==> config.mk <==
export PLATFORM = ihp-sg13g2
export DESIGN_NAME = apb_mem_slave
export DESIGN_NICKNAME = d
export VERILOG_FILES = /design/src/rtl/apb_mem_slave.sv
export SDC_FILE = /design/constraint.sdc
export NUM_CORES = 2
export LEC_CHECK = 0
export ABC_CLOCK_PERIOD_IN_PS = 1800
export BUFFER_PORTS_ARGS = -buffer_cell sg13g2_buf_2
export CORE_ASPECT_RATIO = 0.8
export CORE_MARGIN = 20
export CORE_UTILIZATION = 50
export CTS_BUF_LIST = sg13g2_buf_16
export DETAILED_ROUTE_END_ITERATION = 10
export PLACE_DENSITY = 0.73
export SYNTH_ARGS = -nofsm -noshare
export SYNTH_HDL_FRONTEND = slang
export SYNTH_SLANG_ARGS = --single-unit
==> constraint.sdc <==
create_clock -name PCLK -period 1.8 [get_ports PCLK]
set_clock_uncertainty 0.2 [all_clocks]
set_input_delay 0.09 -clock PCLK [delete_from_list [all_inputs] [get_ports PCLK]]
set_output_delay 0.09 -clock PCLK [all_outputs]
set_load 0.05 [all_outputs]
==> src/rtl/apb_mem_slave.sv <==
// Parametrised APB register-file slave with wait states and PSLVERR on out-of-range word addresses.
// Optional byte strobes are enabled by defining APB_MEM_SLAVE_PSTRB_EN.
module apb_mem_slave #(
    parameter int DATA_WIDTH  = 32,
    parameter int ADDR_WIDTH  = 8,
    parameter int DEPTH       = 64,
    parameter int WAIT_STATES = 0
) (
    input  logic                    PCLK,
    input  logic                    PRESETn,
    input  logic                    PSEL,
    input  logic                    PENABLE,
    input  logic                    PWRITE,
    input  logic [ADDR_WIDTH-1:0]   PADDR,
    input  logic [DATA_WIDTH-1:0]   PWDATA,
`ifdef APB_MEM_SLAVE_PSTRB_EN
    input  logic [DATA_WIDTH/8-1:0] PSTRB,
`endif
    output logic [DATA_WIDTH-1:0]   PRDATA,
    output logic                    PREADY,
    output logic                    PSLVERR
);

    localparam int NBYTES = DATA_WIDTH / 8;
    localparam int CNT_W  = 4;
    localparam int IDX_W  = (DEPTH > 1) ? $clog2(DEPTH) : 1;
    localparam logic [ADDR_WIDTH:0] DEPTH_L = (ADDR_WIDTH + 1)'(DEPTH);

    typedef enum logic [0:0] {
        ST_IDLE   = 1'b0,
        ST_ACCESS = 1'b1
    } state_t;

    state_t                  state_r;
    logic [CNT_W-1:0]        cnt_r;
    logic [ADDR_WIDTH-1:0]   addr_r;
    logic                    wr_r;
    logic [DATA_WIDTH-1:0]   mem_r [DEPTH];

    logic                    ready_s;
    logic                    err_s;
    logic                    commit_s;
    logic [IDX_W-1:0]        idx_s;
    logic [NBYTES-1:0]       strb_s;

    // Byte-lane merge of new write data into an existing word
    function automatic logic [DATA_WIDTH-1:0] merge_bytes(
        input logic [DATA_WIDTH-1:0] old_word,
        input logic [DATA_WIDTH-1:0] new_word,
        input logic [NBYTES-1:0]     strb
    );
        logic [DATA_WIDTH-1:0] res;
        res = old_word;
        for (int b = 0; b < NBYTES; b++) begin
            if (strb[b]) begin
                res[b*8 +: 8] = new_word[b*8 +: 8];
            end else begin
                res[b*8 +: 8] = old_word[b*8 +: 8];
            end
        end
        return res;
    endfunction

`ifdef APB_MEM_SLAVE_PSTRB_EN
    assign strb_s = PSTRB;
`else
    assign strb_s = '1;
`endif

    assign idx_s = addr_r[IDX_W-1:0];

    // Setup/access state machine with captured address, direction and wait counter
    always_ff @(posedge PCLK or negedge PRESETn) begin
        if (!PRESETn) begin
            state_r <= ST_IDLE;
            cnt_r   <= '0;
            addr_r  <= '0;
            wr_r    <= 1'b0;
        end else begin
            case (state_r)
                ST_IDLE: begin
                    // A lone PENABLE without a setup cycle is ignored here
                    if (PSEL && !PENABLE) begin
                        addr_r  <= PADDR;
                        wr_r    <= PWRITE;
                        cnt_r   <= CNT_W'(WAIT_STATES);
                        state_r <= ST_ACCESS;
                    end
                end
                ST_ACCESS: begin
                    if (!PSEL) begin
                        state_r <= ST_IDLE;
                    end else if (cnt_r != 4'd0) begin
                        cnt_r <= cnt_r - 4'd1;
                    end else if (PENABLE) begin
                        state_r <= ST_IDLE;
                    end
                end
                default: begin
                    state_r <= ST_IDLE;
                end
            endcase
        end
    end

    // Memory array: cleared on reset, written only at a clean write completion
    always_ff @(posedge PCLK or negedge PRESETn) begin
        if (!PRESETn) begin
            for (int i = 0; i < DEPTH; i++) begin
                mem_r[i] <= '0;
            end
        end else if (commit_s) begin
            mem_r[idx_s] <= merge_bytes(mem_r[idx_s], PWDATA, strb_s);
        end
    end

    // Response decode from registered state
    always_comb begin
        ready_s  = (state_r == ST_ACCESS) && (cnt_r == 4'd0);
        err_s    = ({1'b0, addr_r} >= DEPTH_L);
        commit_s = ready_s && PSEL && PENABLE && wr_r && !err_s;
        PREADY   = ready_s;
        PSLVERR  = ready_s && err_s;
        if (ready_s && !wr_r && !err_s) begin
            PRDATA = mem_r[idx_s];
        end else begin
            PRDATA = '0;
        end
    end

endmodule

======== Yosys cells after proc, flatten, opt, wreduce, memory -nomap -nowiden ========
Cells that the tools add are included.
W data, S select, Z words.
storage, ports and cells
  register bits ........................... 2062
  bits of input ports ..................... 45
  logic and storage cells ................. 114
cells by class
  add/sub/neg operators ................... 1
  order comparisons ....................... 3
  eq/ne operators ......................... 3
  muxes and demuxes ....................... 20
  bitwise logic cells ..................... 2
  reductions and logical operators ........ 17
operators by type and width
  cell                   count
  $bwmux W2048           1
  $bmux W32 S6           1
  $demux W32 S6          1
  $mux W32               4
  $mux W8                4
  $mux W4                3
  $logic_and A1 B1 Y1    10
  $ge A8 B7 Y1 const B   1
  $pmux W4 S2            1
  $ge A7 B7 Y1 const B   1
  $lt A7 B1 Y1 const B   1
  $not A6 Y7             1
  $logic_not A4 Y1       1
  $mux W1                4
  $ne A2 B2 Y1 const B   2
  $reduce_bool A4 Y1     1
  $sub A4 B1 Y4 const B  1
  $logic_not A1 Y1       3
  $reduce_and A3 Y1      1
  $ne A2 B1 Y1 const B   1
  $pmux W1 S2            1
  $reduce_and A2 Y1      1
  $not A1 Y1             1

======== Logic depth before layout (Yosys ltp) ========
  depth after elaboration ................. 8
  gate-level depth with buffers ........... 11
  depth with buffers taken out ............ 6

======== Worst setup path before layout ========
Ideal clock, no wire load.
  kind .................................... register to output
  start point ............................. register cnt_r[0]
  end point ............................... output PRDATA[0]
  arrival ................................. 1445 ps
  required time ........................... 1510 ps
  slack ................................... 65 ps
  cell stages (with the launch flop) ...... 9
  path buffers ............................ 3
  cells stage by stage .................... dfrbpq_1 buf_16 nor4_2 nand2_2 inv_1 nand3b_1 buf_1 buf_1 a21oi_1
on the way
  longest elaborated chain between the ends .. 5
ends and longest elaborated chain
  element                            line  RTL
  start, declared                    35    logic [CNT_W-1:0] cnt_r;
  start signal, assigned             86    cnt_r <= CNT_W'(WAIT_STATES);
  start signal, assigned             94    cnt_r <= cnt_r - 4'd1;
  $logic_not A4 Y1                   119   ready_s = (state_r == ST_ACCESS) && (cnt_r == 4'd0);
  $logic_and A1 B1 Y1                119
  via PREADY                         20    output logic PREADY,
  $logic_and A1 B1 Y1 (2 in series)  124   if (ready_s && !wr_r && !err_s) begin
  $mux W32                           124
  end, declared                      19    output logic [DATA_WIDTH-1:0] PRDATA,
The timed path passes the listed nets, and every way through them passes these cells.

======== Worst setup path in the final report ========
  start point ............................. register addr_r[1]
  end point ............................... output PRDATA[2]
on the way
  longest elaborated chain between the ends .. 5
  elaborated cells on any way between the ends .. 8
  classes of those cells .................. order compare (1); mux (4); bitwise (1); reduce/logical (2)
ends and longest elaborated chain
  element                                       line  RTL
  start, declared                               36    logic [ADDR_WIDTH-1:0] addr_r;
  start signal, assigned                        77    addr_r <= '0;
  start signal, assigned                        84    addr_r <= PADDR;
  $not A6 Y7 (implied by the code)              125   PRDATA = mem_r[idx_s];
  $bmux W32 S6                                  125
  $mux W32 (implied by the code) (2 in series)  125
  $mux W32 *                                    124
Every way passes the cells marked *; elsewhere a longest branch is shown, timed or not. The select of a mux whose other input is x is not followed.

==> impl_summary.md <==
Placed design
Including well taps, the total number of placed cells is 8464. The placed wire-length estimate is 362.9 mm. The number of buffer cells added on primary ports is 78. The final RePlAce weighted congestion is 0.5159. Before CTS, the worst setup slack after placement is -655.2 ps.

Pwr
Total power for the finished layout comes to 119700 uW. Power spread over the standard cell area amounts to 532.1 nW/um^2. The leakage power figure is 11.17 uW.

The largest voltage drop on the vdd net is 11.90 mV.

Die
79 I/O pins were placed. The floorplan step defined a core boundary enclosing 363500 um^2. The tap cell count is 0. The horizontal extent of the die is 717.8 um. The starting utilization of the core area is 50.55%.

The number of rows created at floorplan is 142. The die outline area is 418000 um^2. In this run the vertical extent of the chip is 582.3 um.

Clock tree
CTS built an H-tree with a depth of 6. The clock net in this run drives a total of 2062 sinks. The root buffer selected by CTS is buf_16. Clock latency on the worst-skew pair, taken at its later pin, is 460 ps. TritonCTS built the clock tree. The buffer depth of the longest clock path is 4. The number of clock buffers added by TritonCTS is 339. The clock transition at the registers of the reported paths is 30 ps.

Job
Across the run, the number of max-cap violations was 0.

Outcome
The run finished, with violations left. The final reports fail on max-fanout violations, negative setup slack.

Routing
The violation count after the first detailed-routing iteration is 4965. The Metal3 wire length is 246.1 mm. Dividing the detail-routed via count by the number of cells gives 7.775. The wire length after detailed routing is 496.2 mm.

The average detailed-routed wire length per instance is 54.76 um. The number of remaining DRC errors is 0. The routed layout has 70450 vias. After detailed routing, the wire length on Metal2 is 220.4 mm.

The amount of wire on Metal4 after detailed routing is 27.50 mm. Before antenna repair, the detailed router went through 6 iterations. The number of nets still failing antenna checks after routing is 0.

Setup path
The type of origin of the critical path is a flop. The endpoint required time on the critical path is 1510 ps. The largest individual stage delay along the critical path comes from the cell a221oi_1. For the worst setup path, the data arrival time is 2270 ps. The worst setup path is captured at an output pin. For this run, the slowest stage of the critical path takes 300 ps. The most repeated library cell on the critical path is buf_8. Along the worst path, the maximum fanout reaches 8. The category of the most critical setup path is reg2out. Walking the worst path, the cells encountered are buf_8 > buf_8 > buf_4 > mux4_1 > mux2_2 > a221oi_1 > and4_1 > a21oi_2 > buf_8.

GRT
The wire length of the first global-routing pass is 673.0 mm. The total routing resource utilization after global routing is 14.48%. The via count of the first global-routing pass came to 72370. The maximum number of pins on one net before global-route repair is 17.

The number of antenna violations at the first check in global routing is 7. The total congestion overflow is 0.

Final layout
Cells with a size suffix above 1 make up 20.27% of the layout. After the last flow step, the layout net total stands at 9102. The repair_antennas step left the layout with diodes totalling 0. The area growth from synthesis to layout is 22.37%. The final cell count without fillers is 9062.

STA
On the final layout, the worst hold slack is 112.7 ps. In this run the tightest slew margin relative to its limit is 79.51%. Based on the critical path, the design can be clocked at up to 0.3904 GHz.

The max-fanout violation count is 1. The final-report setup violation count is 2027. Setup repair after global routing could not meet its margin everywhere. Across all setup checks in the final design, the least slack found is -761.2 ps.

The hold violation total from the final report was 0. The worst-margin pin slew is 513.7 ps. The final critical path time including I/O delays and setup is 2561 ps. After layout, the worst path uses 142.3% of the clock period. The number of pins exceeding their max-slew limit in the final report came to 0.

Synth
The post-synth net total is 7185. Summing every instance area after synthesis gives 183800 um^2. The average footprint of a synthesized cell is 25.74 um^2. For this run, the number of Yosys warnings is 1. The share of the Yosys chip area taken by registers is 54.97%. The number of standard cells after synthesis is 7140. The number of register bits inferred by synthesis is 2062. The synthesized netlist contains 34 unique library cells.

Worst hold path
In this run the worst hold path is classified as reg2reg.
==> power by group <==
part / internal, uW / total [uW] / switching (uW)
combinational: 6770 / 14100 / 7340
clock: 27900 / 42600 / 14700
sequential: 62800 / 63000 / 211
==> area by class of cell <==
type | instances | area [um^2]
Timing Repair Buffer | 2443 | 41580
Fill cell | 15340 | 138600
Clock buffer | 345 | 15650
Multi-Input combinational cell | 4190 | 66500
Inverter | 21 | 130.6
Sequential cell | 2062 | 101000
Clock inverter | 1 | 7.258
==> registers in the layout (all words and copies together) (netlist names) <==
signal,flops
wr_r,1
mem_r,2048
state_r,1
addr_r,8
cnt_r,4
==> per-layer routing <==
layer | share of wire [%] | vias up | GRT usage, %
Metal5 | 0.44 | - | 0.1786
Metal4 | 5.5 | 107 | 0.8474
Metal3 | 50 | 3072 | 26.71
Metal2 | 44 | 35460 | 30.48
Metal1 | - | 31820 | -
==> critical path, delay by kind of cell (launching register included) <==
kind                   cells  cell delay (ps)
DFF                        1              230
buffers and inverters      4              490
muxes                      2              440
AOI/OAI and AO/OA          2              400
and+or+nand+nor            1              240
==> kinds of logic after synthesis <==
kind of cell	after synthesis	synth area share [%]
buf+inv	888	9.097
flops	2062	54.97
simple gates	566	2.870
compound gates	1014	6.014
mux	2610	27.05
==> metrics by stage <==
step                cell area, um^2  setup TNS (ps)  utilization (%)
floorplan                    183800               0                -
CTS                          218400         -114950            60.08
global placement             198400         -288720            54.57
finish                       224900         -189190            61.86
detailed placement           198400         -320580            54.58
global route                 224900         -465160            61.86
==> worst paths after layout <==
kind | slack, ps | cells past startpoint | endpoint | from
min in group asynchronous | 220 | 3 | mem_r[1270] | PRESETn
worst min-delay path | 110 | 1 | mem_r[715] | mem_r[715]
worst max register to register | -190 | 13 | mem_r[1449] | addr_r[2]
worst min register to register | 110 | 1 | mem_r[715] | mem_r[715]
worst max-delay path | -760 | 9 | PRDATA[2] | addr_r[1]
max in group asynchronous | 400 | 6 | mem_r[1301] | PRESETn
==> cells in the final DEF (no fill, tap or decap), types with 12 or more instances in the layout <==
cell type / n
dlygate4sd3_1: 79
and2_1: 43
inv_1: 18
a21o_1: 53
buf_8: 511
nor2b_1: 28
nor2_1: 106
nand2_2: 12
mux4_1: 118
a221oi_1: 188
a21oi_2: 50
a22oi_1: 357
buf_16: 694
buf_1: 1050
buf_4: 122
mux2_1: 2489
nor3_1: 14
nand2b_1: 51
nand3_1: 35
nand2_1: 91
a21oi_1: 131
dfrbpq_1: 2057
nand3b_1: 21
and3_1: 19
o21ai_1: 234
and4_1: 24
buf_2: 332
nor2_2: 69
==> cell usage after synthesis, drive strengths merged <==
cell type	n	area [um^2]
mux2	2492	45210
dfrbpq	2062	101000
buf	867	16600
a22oi	357	3873
o21ai	234	2123
a221oi	188	2729
a21oi	181	1642
nor2	175	1502
mux4	118	4496
nand2	103	780.2
a21o	54	685.8
nand2b	53	480.8
and2	48	435.5
nand3	35	317.5
nor2b	35	321.1
and4	29	420.9
and3	21	266.7
inv	21	116.1
nand3b	21	266.7
nor3	17	161.5
or2	11	99.79
nor4	9	119.8
nand4	7	76.20
or3	2	25.40
==> timing repair <==
| item | 4_1_cts | 5_1_grt |
|---|---|---|
| setup buffers | 43 | 158 |
| endpoints found under the hold margin | 1901 | 0 |
| gates resized for setup | 336 | 405 |
| hold buffers | 79 | 0 |
| pin swaps | 181 | 187 |
| setup endpoints to repair | 2053 | 2063 |
Note: power is estimated with default switching activity, not from simulation.
